==> src/rtl/xgriscv_fetch_queue_pkg.sv <==
// Shared constants and helpers for the xgriscv fetch queue.
package xgriscv_fetch_queue_pkg;

    localparam int ADDR_SIZE    = 32;
    localparam int INSTR_SIZE   = 32;
    localparam int FETCHQ_DEPTH = 4;

    // Canonical RISC-V nop: addi x0, x0, 0
    localparam logic [31:0] NOP_INSTR = 32'h0000_0013;

    // True for powers of two that are at least 2
    function automatic bit is_pow2(input int n);
        return (n >= 2) && ((n & (n - 1)) == 0);
    endfunction

endpackage

==> src/rtl/xgriscv_fetch_queue_if.sv <==
// Fetch-stage bus bundle: imem request/response, EX redirect and decode handshake.
interface xgriscv_fetch_queue_if
    import xgriscv_fetch_queue_pkg::*;
#(
    parameter int ADDR_W  = ADDR_SIZE,
    parameter int INSTR_W = INSTR_SIZE,
    parameter int DEPTH   = FETCHQ_DEPTH
);
    logic [ADDR_W-1:0]        imem_addr;
    logic                     imem_req;
    logic                     imem_valid;
    logic [INSTR_W-1:0]       imem_rdata;
    logic                     redirect;
    logic [ADDR_W-1:0]        redirect_pc;
    logic                     dec_valid;
    logic                     dec_ready;
    logic [INSTR_W-1:0]       dec_instr;
    logic [ADDR_W-1:0]        dec_pc;
    logic [ADDR_W-1:0]        dec_pcplus4;
    logic [$clog2(DEPTH):0]   q_count;

    // The fetch stage itself
    modport master (
        output imem_addr, imem_req,
        input  imem_valid, imem_rdata,
        input  redirect, redirect_pc,
        output dec_valid,
        input  dec_ready,
        output dec_instr, dec_pc, dec_pcplus4, q_count
    );

    // Memory, EX and decode around the fetch stage
    modport slave (
        input  imem_addr, imem_req,
        output imem_valid, imem_rdata,
        output redirect, redirect_pc,
        input  dec_valid,
        output dec_ready,
        input  dec_instr, dec_pc, dec_pcplus4, q_count
    );
endinterface

==> src/rtl/xgriscv_fetch_queue_fifo.sv <==
// Register-array FIFO with synchronous clear and wrap-around pointers.
module fetch_fifo
    import xgriscv_fetch_queue_pkg::*;
#(
    parameter int WIDTH = 8,
    parameter int DEPTH = 4
) (
    input  logic                   clk,
    input  logic                   reset,
    input  logic                   push,
    input  logic                   pop,
    input  logic                   clear,
    input  logic [WIDTH-1:0]       wdata,
    output logic [WIDTH-1:0]       rdata,
    output logic                   full,
    output logic                   empty,
    output logic [$clog2(DEPTH):0] count
);
    localparam int PTR_W = $clog2(DEPTH);
    localparam int CNT_W = PTR_W + 1;

    if (!is_pow2(DEPTH)) begin : g_depth_check
        $error("fetch_fifo: DEPTH must be a power of two and at least 2");
    end

    logic [WIDTH-1:0] mem_q [DEPTH];
    logic [WIDTH-1:0] mem_d [DEPTH];
    logic [PTR_W-1:0] wr_ptr_q, wr_ptr_d;
    logic [PTR_W-1:0] rd_ptr_q, rd_ptr_d;
    logic [CNT_W-1:0] count_q, count_d;

    // Next-state: clear wins over push/pop; otherwise pointers step and count tracks push - pop
    always_comb begin
        mem_d    = mem_q;
        wr_ptr_d = wr_ptr_q;
        rd_ptr_d = rd_ptr_q;
        count_d  = count_q;
        if (clear) begin
            wr_ptr_d = '0;
            rd_ptr_d = '0;
            count_d  = '0;
        end else begin
            if (push) begin
                mem_d[wr_ptr_q] = wdata;
                wr_ptr_d        = wr_ptr_q + PTR_W'(1);
            end
            if (pop) begin
                rd_ptr_d = rd_ptr_q + PTR_W'(1);
            end
            count_d = count_q + CNT_W'(push) - CNT_W'(pop);
        end
    end

    // State registers, emptied by asynchronous reset
    always_ff @(posedge clk or posedge reset) begin
        if (reset) begin
            for (int i = 0; i < DEPTH; i++) begin
                mem_q[i] <= '0;
            end
            wr_ptr_q <= '0;
            rd_ptr_q <= '0;
            count_q  <= '0;
        end else begin
            mem_q    <= mem_d;
            wr_ptr_q <= wr_ptr_d;
            rd_ptr_q <= rd_ptr_d;
            count_q  <= count_d;
        end
    end

    assign rdata = mem_q[rd_ptr_q];
    assign full  = (count_q == CNT_W'(DEPTH));
    assign empty = (count_q == '0);
    assign count = count_q;

endmodule

==> src/rtl/xgriscv_fetch_queue.sv <==
// Fetch stage: owns pcF, issues imem requests and queues {pc, pc+4, instr} for decode.
module xgriscv_fetch_queue
    import xgriscv_fetch_queue_pkg::*;
#(
    parameter int                ADDR_W   = ADDR_SIZE,
    parameter int                INSTR_W  = INSTR_SIZE,
    parameter int                DEPTH    = FETCHQ_DEPTH,
    parameter logic [ADDR_W-1:0] RESET_PC = '0
) (
    input logic                clk,
    input logic                reset,
    xgriscv_fetch_queue_if.master fq
);
    localparam int CNT_W   = $clog2(DEPTH) + 1;
    localparam int ENTRY_W = 2 * ADDR_W + INSTR_W;

    logic [ADDR_W-1:0]  pc_q, pc_d;
    logic [ENTRY_W-1:0] wr_entry;
    logic [ENTRY_W-1:0] head_entry;
    logic               q_full;
    logic               q_empty;
    logic [CNT_W-1:0]   q_cnt;
    logic               req;
    logic               push;
    logic               pop;

    // Request/push/pop decisions; redirect suppresses both fetch and enqueue
    always_comb begin
        pop  = ~q_empty & fq.dec_ready;
        req  = ~reset & ~fq.redirect & (~q_full | pop);
        push = req & fq.imem_valid & ~fq.redirect;
    end

    // Next PC: redirect target first, then sequential advance on a successful push
    always_comb begin
        pc_d = pc_q;
        if (fq.redirect) begin
            pc_d = fq.redirect_pc;
        end else if (push) begin
            pc_d = pc_q + ADDR_W'(4);
        end
    end

    // PC register, restarts at RESET_PC
    always_ff @(posedge clk or posedge reset) begin
        if (reset) begin
            pc_q <= RESET_PC;
        end else begin
            pc_q <= pc_d;
        end
    end

    assign wr_entry = {pc_q, pc_q + ADDR_W'(4), fq.imem_rdata};

    fetch_fifo #(
        .WIDTH (ENTRY_W),
        .DEPTH (DEPTH)
    ) u_fifo (
        .clk   (clk),
        .reset (reset),
        .push  (push),
        .pop   (pop),
        .clear (fq.redirect),
        .wdata (wr_entry),
        .rdata (head_entry),
        .full  (q_full),
        .empty (q_empty),
        .count (q_cnt)
    );

    // Decode-facing head view; an empty queue presents a nop at pc 0
    always_comb begin
        fq.dec_valid   = ~q_empty;
        fq.dec_instr   = INSTR_W'(NOP_INSTR);
        fq.dec_pc      = '0;
        fq.dec_pcplus4 = '0;
        if (!q_empty) begin
            fq.dec_instr   = head_entry[INSTR_W-1:0];
            fq.dec_pcplus4 = head_entry[INSTR_W +: ADDR_W];
            fq.dec_pc      = head_entry[ENTRY_W-1 -: ADDR_W];
        end
    end

    assign fq.imem_addr = pc_q;
    assign fq.imem_req  = req;
    assign fq.q_count   = q_cnt;

endmodule

==> src/flat_wrapper.sv <==
// flat-port wrapper written by rule: the top's interface ports become plain ports
module xgriscv_fetch_queue_flat import xgriscv_fetch_queue_pkg::*;
#(
    parameter int                ADDR_W   = ADDR_SIZE,
    parameter int                INSTR_W  = INSTR_SIZE,
    parameter int                DEPTH    = FETCHQ_DEPTH,
    parameter logic [ADDR_W-1:0] RESET_PC = '0
)
  (clk, reset, fq_imem_addr, fq_imem_req, fq_imem_valid, fq_imem_rdata, fq_redirect, fq_redirect_pc, fq_dec_valid, fq_dec_ready, fq_dec_instr, fq_dec_pc, fq_dec_pcplus4, fq_q_count);
  xgriscv_fetch_queue_if #(.ADDR_W(ADDR_W), .INSTR_W(INSTR_W), .DEPTH(DEPTH)) fq_i ();
  input logic clk;
  input logic reset;
  output wire logic [$bits(fq_i.imem_addr)-1:0] fq_imem_addr;
  output wire logic [$bits(fq_i.imem_req)-1:0] fq_imem_req;
  input wire logic [$bits(fq_i.imem_valid)-1:0] fq_imem_valid;
  input wire logic [$bits(fq_i.imem_rdata)-1:0] fq_imem_rdata;
  input wire logic [$bits(fq_i.redirect)-1:0] fq_redirect;
  input wire logic [$bits(fq_i.redirect_pc)-1:0] fq_redirect_pc;
  output wire logic [$bits(fq_i.dec_valid)-1:0] fq_dec_valid;
  input wire logic [$bits(fq_i.dec_ready)-1:0] fq_dec_ready;
  output wire logic [$bits(fq_i.dec_instr)-1:0] fq_dec_instr;
  output wire logic [$bits(fq_i.dec_pc)-1:0] fq_dec_pc;
  output wire logic [$bits(fq_i.dec_pcplus4)-1:0] fq_dec_pcplus4;
  output wire logic [$bits(fq_i.q_count)-1:0] fq_q_count;
  assign fq_imem_addr = fq_i.imem_addr;
  assign fq_imem_req = fq_i.imem_req;
  assign fq_i.imem_valid = fq_imem_valid;
  assign fq_i.imem_rdata = fq_imem_rdata;
  assign fq_i.redirect = fq_redirect;
  assign fq_i.redirect_pc = fq_redirect_pc;
  assign fq_dec_valid = fq_i.dec_valid;
  assign fq_i.dec_ready = fq_dec_ready;
  assign fq_dec_instr = fq_i.dec_instr;
  assign fq_dec_pc = fq_i.dec_pc;
  assign fq_dec_pcplus4 = fq_i.dec_pcplus4;
  assign fq_q_count = fq_i.q_count;
  xgriscv_fetch_queue #(.ADDR_W(ADDR_W), .INSTR_W(INSTR_W), .DEPTH(DEPTH), .RESET_PC(RESET_PC)) u_core (.clk(clk), .reset(reset), .fq(fq_i));
endmodule
==> config.mk <==
export PLATFORM = asap7
export DESIGN_NAME = xgriscv_fetch_queue_flat
export DESIGN_NICKNAME = d
export VERILOG_FILES = /design/src/rtl/xgriscv_fetch_queue_pkg.sv /design/src/rtl/xgriscv_fetch_queue_if.sv /design/src/rtl/xgriscv_fetch_queue_fifo.sv /design/src/rtl/xgriscv_fetch_queue.sv /design/src/flat_wrapper.sv
export SDC_FILE = /design/constraint.sdc
export NUM_CORES = 1
export LEC_CHECK = 0
export ABC_AREA = 0
export BUFFER_PORTS_ARGS = -buffer_cell BUFx2_ASAP7_75t_R
export CORE_UTILIZATION = 45
export CORNER = TC
export CTS_CLUSTER_SIZE = 24
export DETAILED_ROUTE_END_ITERATION = 6
export GPL_TIMING_DRIVEN = 0
export PLACE_DENSITY_LB_ADDON = 0.05
export SLEW_MARGIN = 5
export SYNTH_ARGS = -nofsm -noshare
export SYNTH_HDL_FRONTEND = slang
export SYNTH_SLANG_ARGS = --single-unit
==> constraint.sdc <==
# times in ps, capacitances in fF
create_clock -name clk -period 3250 [get_ports clk]
set_input_delay 325 -clock clk [delete_from_list [all_inputs] [get_ports clk]]
set_output_delay 325 -clock clk [all_outputs]
set_load 5 [all_outputs]
==> results.toml, run 1 <==
[synth]
synth.area.top_cells = "DFFASRHQNx1, OA21x2, NAND2x1"
synth.distinct_cells = 34
syn_area_um2 = 324
synthArstFlopShare_pct = 100
ys_seq_area_share_pct = 48.5
postSynthCellCount = 2303
synth_top_cell_area_share_pct = 48.5
ys_warn_count = 1
synth_top_area_cell = "DFFASRHQNx1"
synth.most_common_cell = "DFFASRHQNx1"
ys.flop_type = "DFFASRHQNx1"
synth_top_cells_by_count = "DFFASRHQNx1, NAND2x1, OA21x2"
ys_ff_latch = 415
postSynthAreaPerCell_um2 = 0.141

[hold_path]
hp-class = "reg2reg"

[worst_setup_path]
critPathMaxFanout = 7
endpoint_kind = "primary output"
critPathCapture = "fq_imem_req"
worst-setup-path-type = "in2out"
r2r_end = "u_core.u_fifo.count[2]"
cp-startpoint = "fq_redirect"
start_kind = "input port"
r2r_setup_slack_ps = 2823
r2r_start = "u_core.u_fifo.count[1]"
r2r_cells = 9
cp.required_ps = 2925
cp.arrival_ps = 444

[timing]
max-slew-margin-rel_pct = 59.3
skew_ps = 10.2
layout_worst_path_cycle_share_pct = 23.7
finalCriticalPeriod_ps = 769
final_max_slew_viol_count = 0
rsz0062_at_grt = "no"
hold_viol_final = 0
max_freq_mhz = 1300
tightestPinTransition_ps = 130
fin_hold_ws_ps = 69.1
finalSetupViolations = 0
tns_ps = 0

[detailed_routing]
drtIter0Drc = 647
routed_wl_um = 9020
drt.antenna.violating_nets = 0
first_pass_iters = 4
drc = 0
num_vias = 24300
vias_per_cell = 7.55
drt-wirelength-per-cell_um = 2.80

[pwr]
swShare_pct = 40.0
p_sw_mw = 0.240
p_per_area_nw_per_um2 = 1590
intPower_mw = 0.360
ir_worst_vdd_mv = 0.874
comb_power_share_pct = 49.6
pwr-share-seq_pct = 30.9
clock_power_share_pct = 19.4
p_leak_nw = 289

[floorplanning]
initial_utilization_pct = 45.3
ioPinCount = 202
dieArea_um2 = 832
coreArea_um2 = 716
rows = 99
die_x_um = 28.8
die_h_um = 28.8

[clocking]
cts_buffer_depth = 3
root_buffer = "BUFx8"
htree_levels = 1
cts_setup_buffers = 0
tritoncts = "built"
clkSinkCount = 415
clk_latency_ps = 98
cts_hold_buf = 0
cts_buffers = 25
path_clk_slew_ps = 18
cts_resized = 0

[global_route]
grt_util_all_layers_pct = 12.7
grt_pass1_wl_um = 13200
overflow = 0
grt_pass1_vias = 21400
grt_max_degree = 53

[cells_and_area]
fin_nets = 3023
area_growth_pct = 16.6
drive_gt1_share_pct = 40.1
num_antenna_cells = 0

[placed_design]
place.gp.congestion = 0.592
io_buffers = 200
place.detailed.hpwl_um = 6520

[outcome]
outcome = "finished, final reports clean"

[flow_run]
drv_cap = 0
per-stage QoR:
step	power, mW	cell area (µm²)	cells	setup WS [ps]	util, %
4_1_cts	0.602	378	3219	2481	52.8
5_1_grt	0.619	378	3219	2473	52.8
2_1_floorplan	0.419	342	2717	1769	-
3_5_place_dp	0.486	368	3174	2482	51.4
3_3_place_gp	0.487	364	3165	1384	50.8
6_report	0.600	378	3219	2481	52.8
placed cells by master, fill, tap and decap left out, drive strengths merged, types with 2 or more instances in the layout:
cell	n
AND2	64
AND3	9
AND4	4
AND5	2
AO21	138
AO22	2
AO221	18
AO32	8
BUF	466
DFFASRHQN	415
INV	255
NAND2	389
NOR2	71
NOR3	2
OA21	361
OA211	188
OAI21	3
OR2	76
OR3	37
OR4	11
OR5	3
TIEHI	415
XNOR2	27
worst min path at each step:
stage / cells after the start / end / from
2_1_floorplan: 2 / u_core.u_fifo.mem_q[228] / u_core.u_fifo.mem_q[228]
3_3_place_gp: 2 / u_core.u_fifo.mem_q[234] / u_core.u_fifo.mem_q[234]
3_5_place_dp: 2 / u_core.u_fifo.mem_q[39] / u_core.u_fifo.mem_q[39]
4_1_cts: 2 / u_core.u_fifo.mem_q[39] / u_core.u_fifo.mem_q[39]
5_1_grt: 2 / u_core.u_fifo.mem_q[99] / u_core.u_fifo.mem_q[99]
6_report: 2 / u_core.u_fifo.mem_q[65] / u_core.fq.imem_addr[1]
power by group through the flow:
stage / clock network, mW / logic, mW / registers [mW]
floorplan: 0 / 0.230 / 0.189
global placement: 0 / 0.295 / 0.192
detailed placement: 0 / 0.298 / 0.188
CTS: 0.118 / 0.299 / 0.186
global route: 0.122 / 0.310 / 0.187
finish: 0.117 / 0.298 / 0.185
registers in the layout, summed over array words and instances, names as in the netlist:
| name | count |
|---|---|
| u_core.fq.imem_addr | 32 |
| u_core.u_fifo.count | 3 |
| u_core.u_fifo.wr_ptr_q | 2 |
| u_core.u_fifo.mem_q | 376 |
| u_core.u_fifo.rd_ptr_q | 2 |
worst max-delay path, stage by stage:
cell	delay, ps
BUFx2	26
OR2x2	34
AOI21x1	22
BUFx2	35
logic make-up after synthesis:
| family | Yosys count | synth area share [%] |
|---|---|---|
| AND/OR/NAND/NOR | 668 | 18.2 |
| adder cells (fa/ha/maj) | 1 | 0.0630 |
| AO/OA/AOI/OAI | 722 | 23.4 |
| XOR/XNOR | 28 | 1.42 |
| buffers and inverters | 468 | 8.39 |
| flip-flops | 415 | 48.5 |
| other | 1 | 0.0135 |
area by class of cell:
type / count / area (µm²)
Buffer: 221 / 16.4
Clock buffer: 36 / 9.24
Clock inverter: 9 / 0.991
Fill cell: 3947 / 338
Inverter: 247 / 10.8
Multi-Input combinational cell: 1419 / 140
Sequential cell: 415 / 157
Tap cell: 248 / 7.23
Tie cell: 415 / 18.2
Timing Repair Buffer: 209 / 18.3
routing by layer:
layer | vias to the layer above | GRT usage (%) | wire, µm
M1 | 8387 | - | -
M2 | 14000 | 31.4 | 3390
M3 | 1725 | 26.5 | 4470
M4 | 149 | 2.83 | 1000
M5 | 0 | 1.55 | 153
M6 | 0 | 0 | 0
M7 | - | 0 | 0
Note: power is estimated with default switching activity, not from simulation.
==> run 2: changes to the inputs <==
clock period = 731 ps   (was 3250 ps; I/O delays follow)
==> run 2 against run 1 <==
  * Clock skew up 0.99 ps
  * Via count up 0.85%
  * Sequential power rose to 4.5 times the previous value
  * Worst hold slack worse by 67 ps
  * Critical path depth up 4
  * Cell area up 0.34%
  * Combinational power rose to 4.5 times the previous value
  * Register-to-register slack worse by 2500 ps
  * Count of clock-buffer cells in the layout down 1
  * Power rose to 4.4 times the previous value
  * Core utilization up 0.18 points
  * Largest power group unchanged
  * Highest routed layer unchanged
==> results.toml, run 2 (same netlist as run 1, synthesis figures left out) <==
[detailed_routing]
drt.antenna.violating_nets = 0
vias_per_cell = 7.53
first_pass_iters = 4
routed_wl_um = 9030
drc = 0
drt-wirelength-per-cell_um = 2.77
drtIter0Drc = 750
num_vias = 24500

[cells_and_area]
post-route-util_pct = 53.0
regMostFlops = "u_core.u_fifo.mem_q"
largest_register_ffs = 376
fin_area_um2 = 379
layout_commonest_cell = "BUFx2"
final_cell_count_no_fill = 3255
fill_cells = 4009
fin_nets = 3059
drive_gt1_share_pct = 40.8
num_antenna_cells = 0
area_growth_pct = 17.0
layout_common_cells = "BUFx2, DFFASRHQNx1, TIEHIx1, NAND2x1, OA21x2"

[timing]
timing.final.ws_setup_ps = 226
max-slew-margin-rel_pct = 17.6
tns_ps = 0
hold_viol_final = 0
finalSetupViolations = 0
final_max_slew_viol_count = 0
tightestPinTransition_ps = 264
finalCriticalPeriod_ps = 505
skew_ps = 11.1
layout_worst_path_cycle_share_pct = 69.0
max_freq_mhz = 1980
fin_hold_ws_ps = 1.61
rsz0062_at_grt = "no"

[clocking]
clk_latency_ps = 98
root_buffer = "BUFx8"
path_clk_slew_ps = 22
htree_levels = 1
cts_buffers = 25
clkSinkCount = 415
cts_hold_buf = 39
cts_resized = 0
cts_buffer_depth = 3
cts_setup_buffers = 0
tritoncts = "built"

[pwr]
swShare_pct = 40.0
pwr-share-seq_pct = 30.9
comb_power_share_pct = 49.7
p_sw_mw = 1.07
intPower_mw = 1.60
clock_power_share_pct = 19.4
p_total_mw = 2.67
p_per_area_nw_per_um2 = 7030
ir_worst_vdd_mv = 4.37
p_leak_nw = 289

[worst_setup_path]
cp.arrival_ps = 432
start_kind = "register"
cp.required_ps = 658
critPathMaxFanout = 10
endpoint_kind = "primary output"
worst-setup-path-type = "reg2out"

[placed_design]
dp_cells = 3170
io_buffers = 200
placed_area_um2 = 366
pre_cts_slack_ps = 290
place.gp.congestion = 0.594
place.detailed.hpwl_um = 6460

[floorplanning]
die_x_um = 28.8
rows = 99
initial_utilization_pct = 45.3
die_h_um = 28.8
coreArea_um2 = 716
ioPinCount = 202
dieArea_um2 = 832

[global_route]
grt_util_all_layers_pct = 12.7
grt_max_degree = 91
grt_pass1_vias = 21500
overflow = 0
grt_pass1_wl_um = 13200

[outcome]
outcome = "finished, final reports clean"

[flow_run]
drv_cap = 0

[hold_path]
hp-class = "in2reg"
[run 2: changes by cell type in the layout (fill, tap and decap cells not counted), sizes merged]
| cell | before | now |
|---|---|---|
| BUF | 466 | 501 |
| INV | 255 | 257 |
| CKINVDC | 1 | 0 |
[run 2: worst paths after layout]
| check | from | end | slack (ps) | depth (start not counted) |
|---|---|---|---|---|
| worst max register to register | u_core.u_fifo.count[1] | u_core.u_fifo.count[2] | 295 | 9 |
| worst min register to register | u_core.fq.imem_addr[0] | u_core.u_fifo.mem_q[256] | 68 | 2 |
| max in group asynchronous | reset | u_core.u_fifo.mem_q[167] | 470 | 6 |
| worst max-delay path | u_core.u_fifo.rd_ptr_q[0] | fq_dec_pcplus4[0] | 226 | 8 |
| worst min-delay path | fq_redirect_pc[24] | u_core.fq.imem_addr[24] | 2 | 2 |
| min in group asynchronous | reset | u_core.u_fifo.mem_q[16] | 5 | 3 |
[run 2: final cells by class]
type,count,area [µm²],share of cell area (%)
plain buffers,221,16.4,4.32
clock inverters,10,0.860,0.227
tie cells,415,18.2,4.79
multi-input cells,1419,140,36.8
well taps,248,7.23,1.91
clock buffers,35,9.19,2.42
flip-flops and latches,415,157,41.5
repair buffers,245,19.7,5.19
inverters,247,10.9,2.88
[run 2: power by group through the flow]
| stage | clock [mW] | sequential, mW | combinational (mW) |
|---|---|---|---|
| 6_report | 0.517 | 0.824 | 1.33 |
| 3_5_place_dp | 0 | 0.838 | 1.32 |
| 5_1_grt | 0.540 | 0.831 | 1.38 |
| 3_3_place_gp | 0 | 0.845 | 1.31 |
| 2_1_floorplan | 0 | 0.834 | 1.02 |
| 4_1_cts | 0.521 | 0.825 | 1.33 |
[run 2: critical path: stages, from the launching register on]
cell and delay, ps:
DFFASRHQNx1 54, BUFx2 31, BUFx2 46, BUFx2 54
NAND2x1 14, OA211x2 38, OA21x2 30, BUFx2 22
BUFx2 26
[run 2: per-layer routing]
| metal | up-vias | track usage [%] | wire length [µm] |
|---|---|---|---|
| M7 | - | 0 | 0 |
| M6 | 0 | 0 | 0 |
| M5 | 0 | 1.63 | 161 |
| M4 | 164 | 2.20 | 958 |
| M3 | 1673 | 26.8 | 4510 |
| M2 | 14200 | 31.5 | 3400 |
| M1 | 8458 | - | - |
==> run 3: changes to the inputs <==
clock period = 490 ps   (was 731 ps; I/O delays follow)
==> run 3 against run 2 <==
  * Sequential power rose by 49%
  * Critical path depth did not move
  * Highest routed layer is now M6
  * Worst setup slack got worse by 210 ps
  * Core utilization rose by 0.71 points
  * Largest cell class unchanged
==> results.toml, run 3 (same netlist as run 1, synthesis figures left out) <==
[outcome]
outcome = "finished, final reports clean"

[cells_and_area]
final_cell_count_no_fill = 3332
layout_common_cells = "BUFx2, DFFASRHQNx1, TIEHIx1, NAND2x1, OA21x2"
layout_commonest_cell = "BUFx2"
largest_register_ffs = 376
drive_gt1_share_pct = 42.3
fin_nets = 3138
num_antenna_cells = 0
regMostFlops = "u_core.u_fifo.mem_q"
area_growth_pct = 18.6

[clocking]
tritoncts = "built"
cts_buffer_depth = 3
cts_buffers = 25
clkSinkCount = 415
root_buffer = "BUFx8"
clk_latency_ps = 98
htree_levels = 1
path_clk_slew_ps = 18

[worst_setup_path]
worst-path-buf-inv = 5
crit_top_cell = "BUFx2"
critical_path.top_delay_family = "buffers and inverters"
critPathMaxFanout = 10
endpoint_kind = "primary output"
start_kind = "register"
cp.required_ps = 441
cp_cell_sequence = "BUFx2 -> BUFx2 -> BUFx2 -> NAND2x1 -> OA211x2 -> OA21x2 -> BUFx2 -> BUFx2"
cpPeakStageDelay_ps = 57
cp_slowest_cell = "BUFx2"
cp.arrival_ps = 426
worst-setup-path-type = "reg2out"

[floorplanning]
initial_utilization_pct = 45.3
ioPinCount = 202
dieArea_um2 = 832
die_x_um = 28.8
rows = 99
die_h_um = 28.8
coreArea_um2 = 716

[timing]
layout_worst_path_cycle_share_pct = 97.0
tightestPinTransition_ps = 236
rsz0062_at_grt = "no"
fin_hold_ws_ps = 4.77
final_max_slew_viol_count = 0
finalSetupViolations = 0
tns_ps = 0
hold_viol_final = 0
max-slew-margin-rel_pct = 26.4
finalCriticalPeriod_ps = 475
skew_ps = 10.4
max_freq_mhz = 2100

[placed_design]
place.gp.congestion = 0.599
dp_cells = 3168
place.detailed.hpwl_um = 6440
io_buffers = 200

[global_route]
grt_max_degree = 127
grt_util_all_layers_pct = 12.9
overflow = 0
grt_pass1_vias = 22100
grt_pass1_wl_um = 13400

[detailed_routing]
drt.antenna.violating_nets = 0
wl_m4_um = 931
num_vias = 24800
drt-wirelength-per-cell_um = 2.75
drc = 0
routed_wl_um = 9180
drtIter0Drc = 581
first_pass_iters = 4
vias_per_cell = 7.45
wl_m2_um = 3430
dr_wl_m3_um = 4600

[pwr]
p_total_mw = 3.99
clock_power_share_pct = 19.4
pwr-share-seq_pct = 30.8
ir_worst_vdd_mv = 6.02
p_per_area_nw_per_um2 = 10400
comb_power_share_pct = 49.9
p_sw_mw = 1.59
swShare_pct = 39.8
p_leak_nw = 294
intPower_mw = 2.40

[flow_run]
drv_cap = 0

[hold_path]
hp-class = "in2reg"
==> run 3: cell types whose count changed in the layout (fill, tap and decap cells not counted), sizes merged <==
cell / previous run / this run
INV: 257 / 251
BUF: 501 / 584
==> run 3: per-stage QoR <==
step / setup slack [ps] / utilization, % / cell area, µm²
floorplan: 65.4 / - / 342
global placement: -107 / 50.8 / 364
detailed placement: 64.6 / 51.0 / 365
CTS: 1.93 / 53.6 / 384
global route: 1.24 / 53.7 / 384
finish: 14.9 / 53.7 / 384
==> run 3: area by class of cell <==
class                           count  area [µm²]
Buffer                            220        16.3
Clock buffer                       39        9.61
Clock inverter                      4       0.365
Fill cell                        3971         332
Inverter                          247        10.9
Multi-Input combinational cell   1419         140
Sequential cell                   415         157
Tap cell                          248        7.23
Tie cell                          415        18.2
Timing Repair Buffer              325        24.9
==> run 3: path summary, 6_finish.rpt <==
path	startpoint	cells after the start	to	slack (ps)
worst max-delay path	u_core.u_fifo.rd_ptr_q[0]	8	fq_dec_pcplus4[1]	15
worst min-delay path	fq_redirect_pc[14]	4	u_core.fq.imem_addr[14]	5
worst max register to register	u_core.u_fifo.count[0]	9	u_core.u_fifo.count[2]	66
worst min register to register	u_core.u_fifo.mem_q[231]	2	u_core.u_fifo.mem_q[231]	69
max in group asynchronous	reset	7	u_core.u_fifo.mem_q[357]	231
min in group asynchronous	reset	5	u_core.u_fifo.mem_q[111]	21
==> run 3: per-layer routing <==
layer  global-route usage (%)  up-vias  share of wire (%)
M7                          0        -                  0
M6                          0        0              0.022
M5                       1.91        2                2.3
M4                       2.18      170                 10
M3                       27.2     1721                 50
M2                       31.7    14300                 37
M1                          -     8618                  -
==> run 3: power groups by stage <==
stage               Clock (mW)  Combinational [mW]  Sequential [mW]
global placement             0                1.96             1.26
CTS                      0.778                1.99             1.23
finish                   0.774                1.99             1.23
floorplan                    0                1.52             1.24
detailed placement           0                1.97             1.25
global route             0.807                2.07             1.24
==> run 3: timing repair <==
action	CTS	global route
hold endpoints to repair	246	1
setup buffers	0	3
endpoints found under the setup margin	0	2
hold buffers	118	1
resized for setup	0	1
==> run 3: worst min-delay path, cell delays in order <==
cell and delay, ps:
BUFx2 15, BUFx2 18, AO32x1 19, AO21x1 18
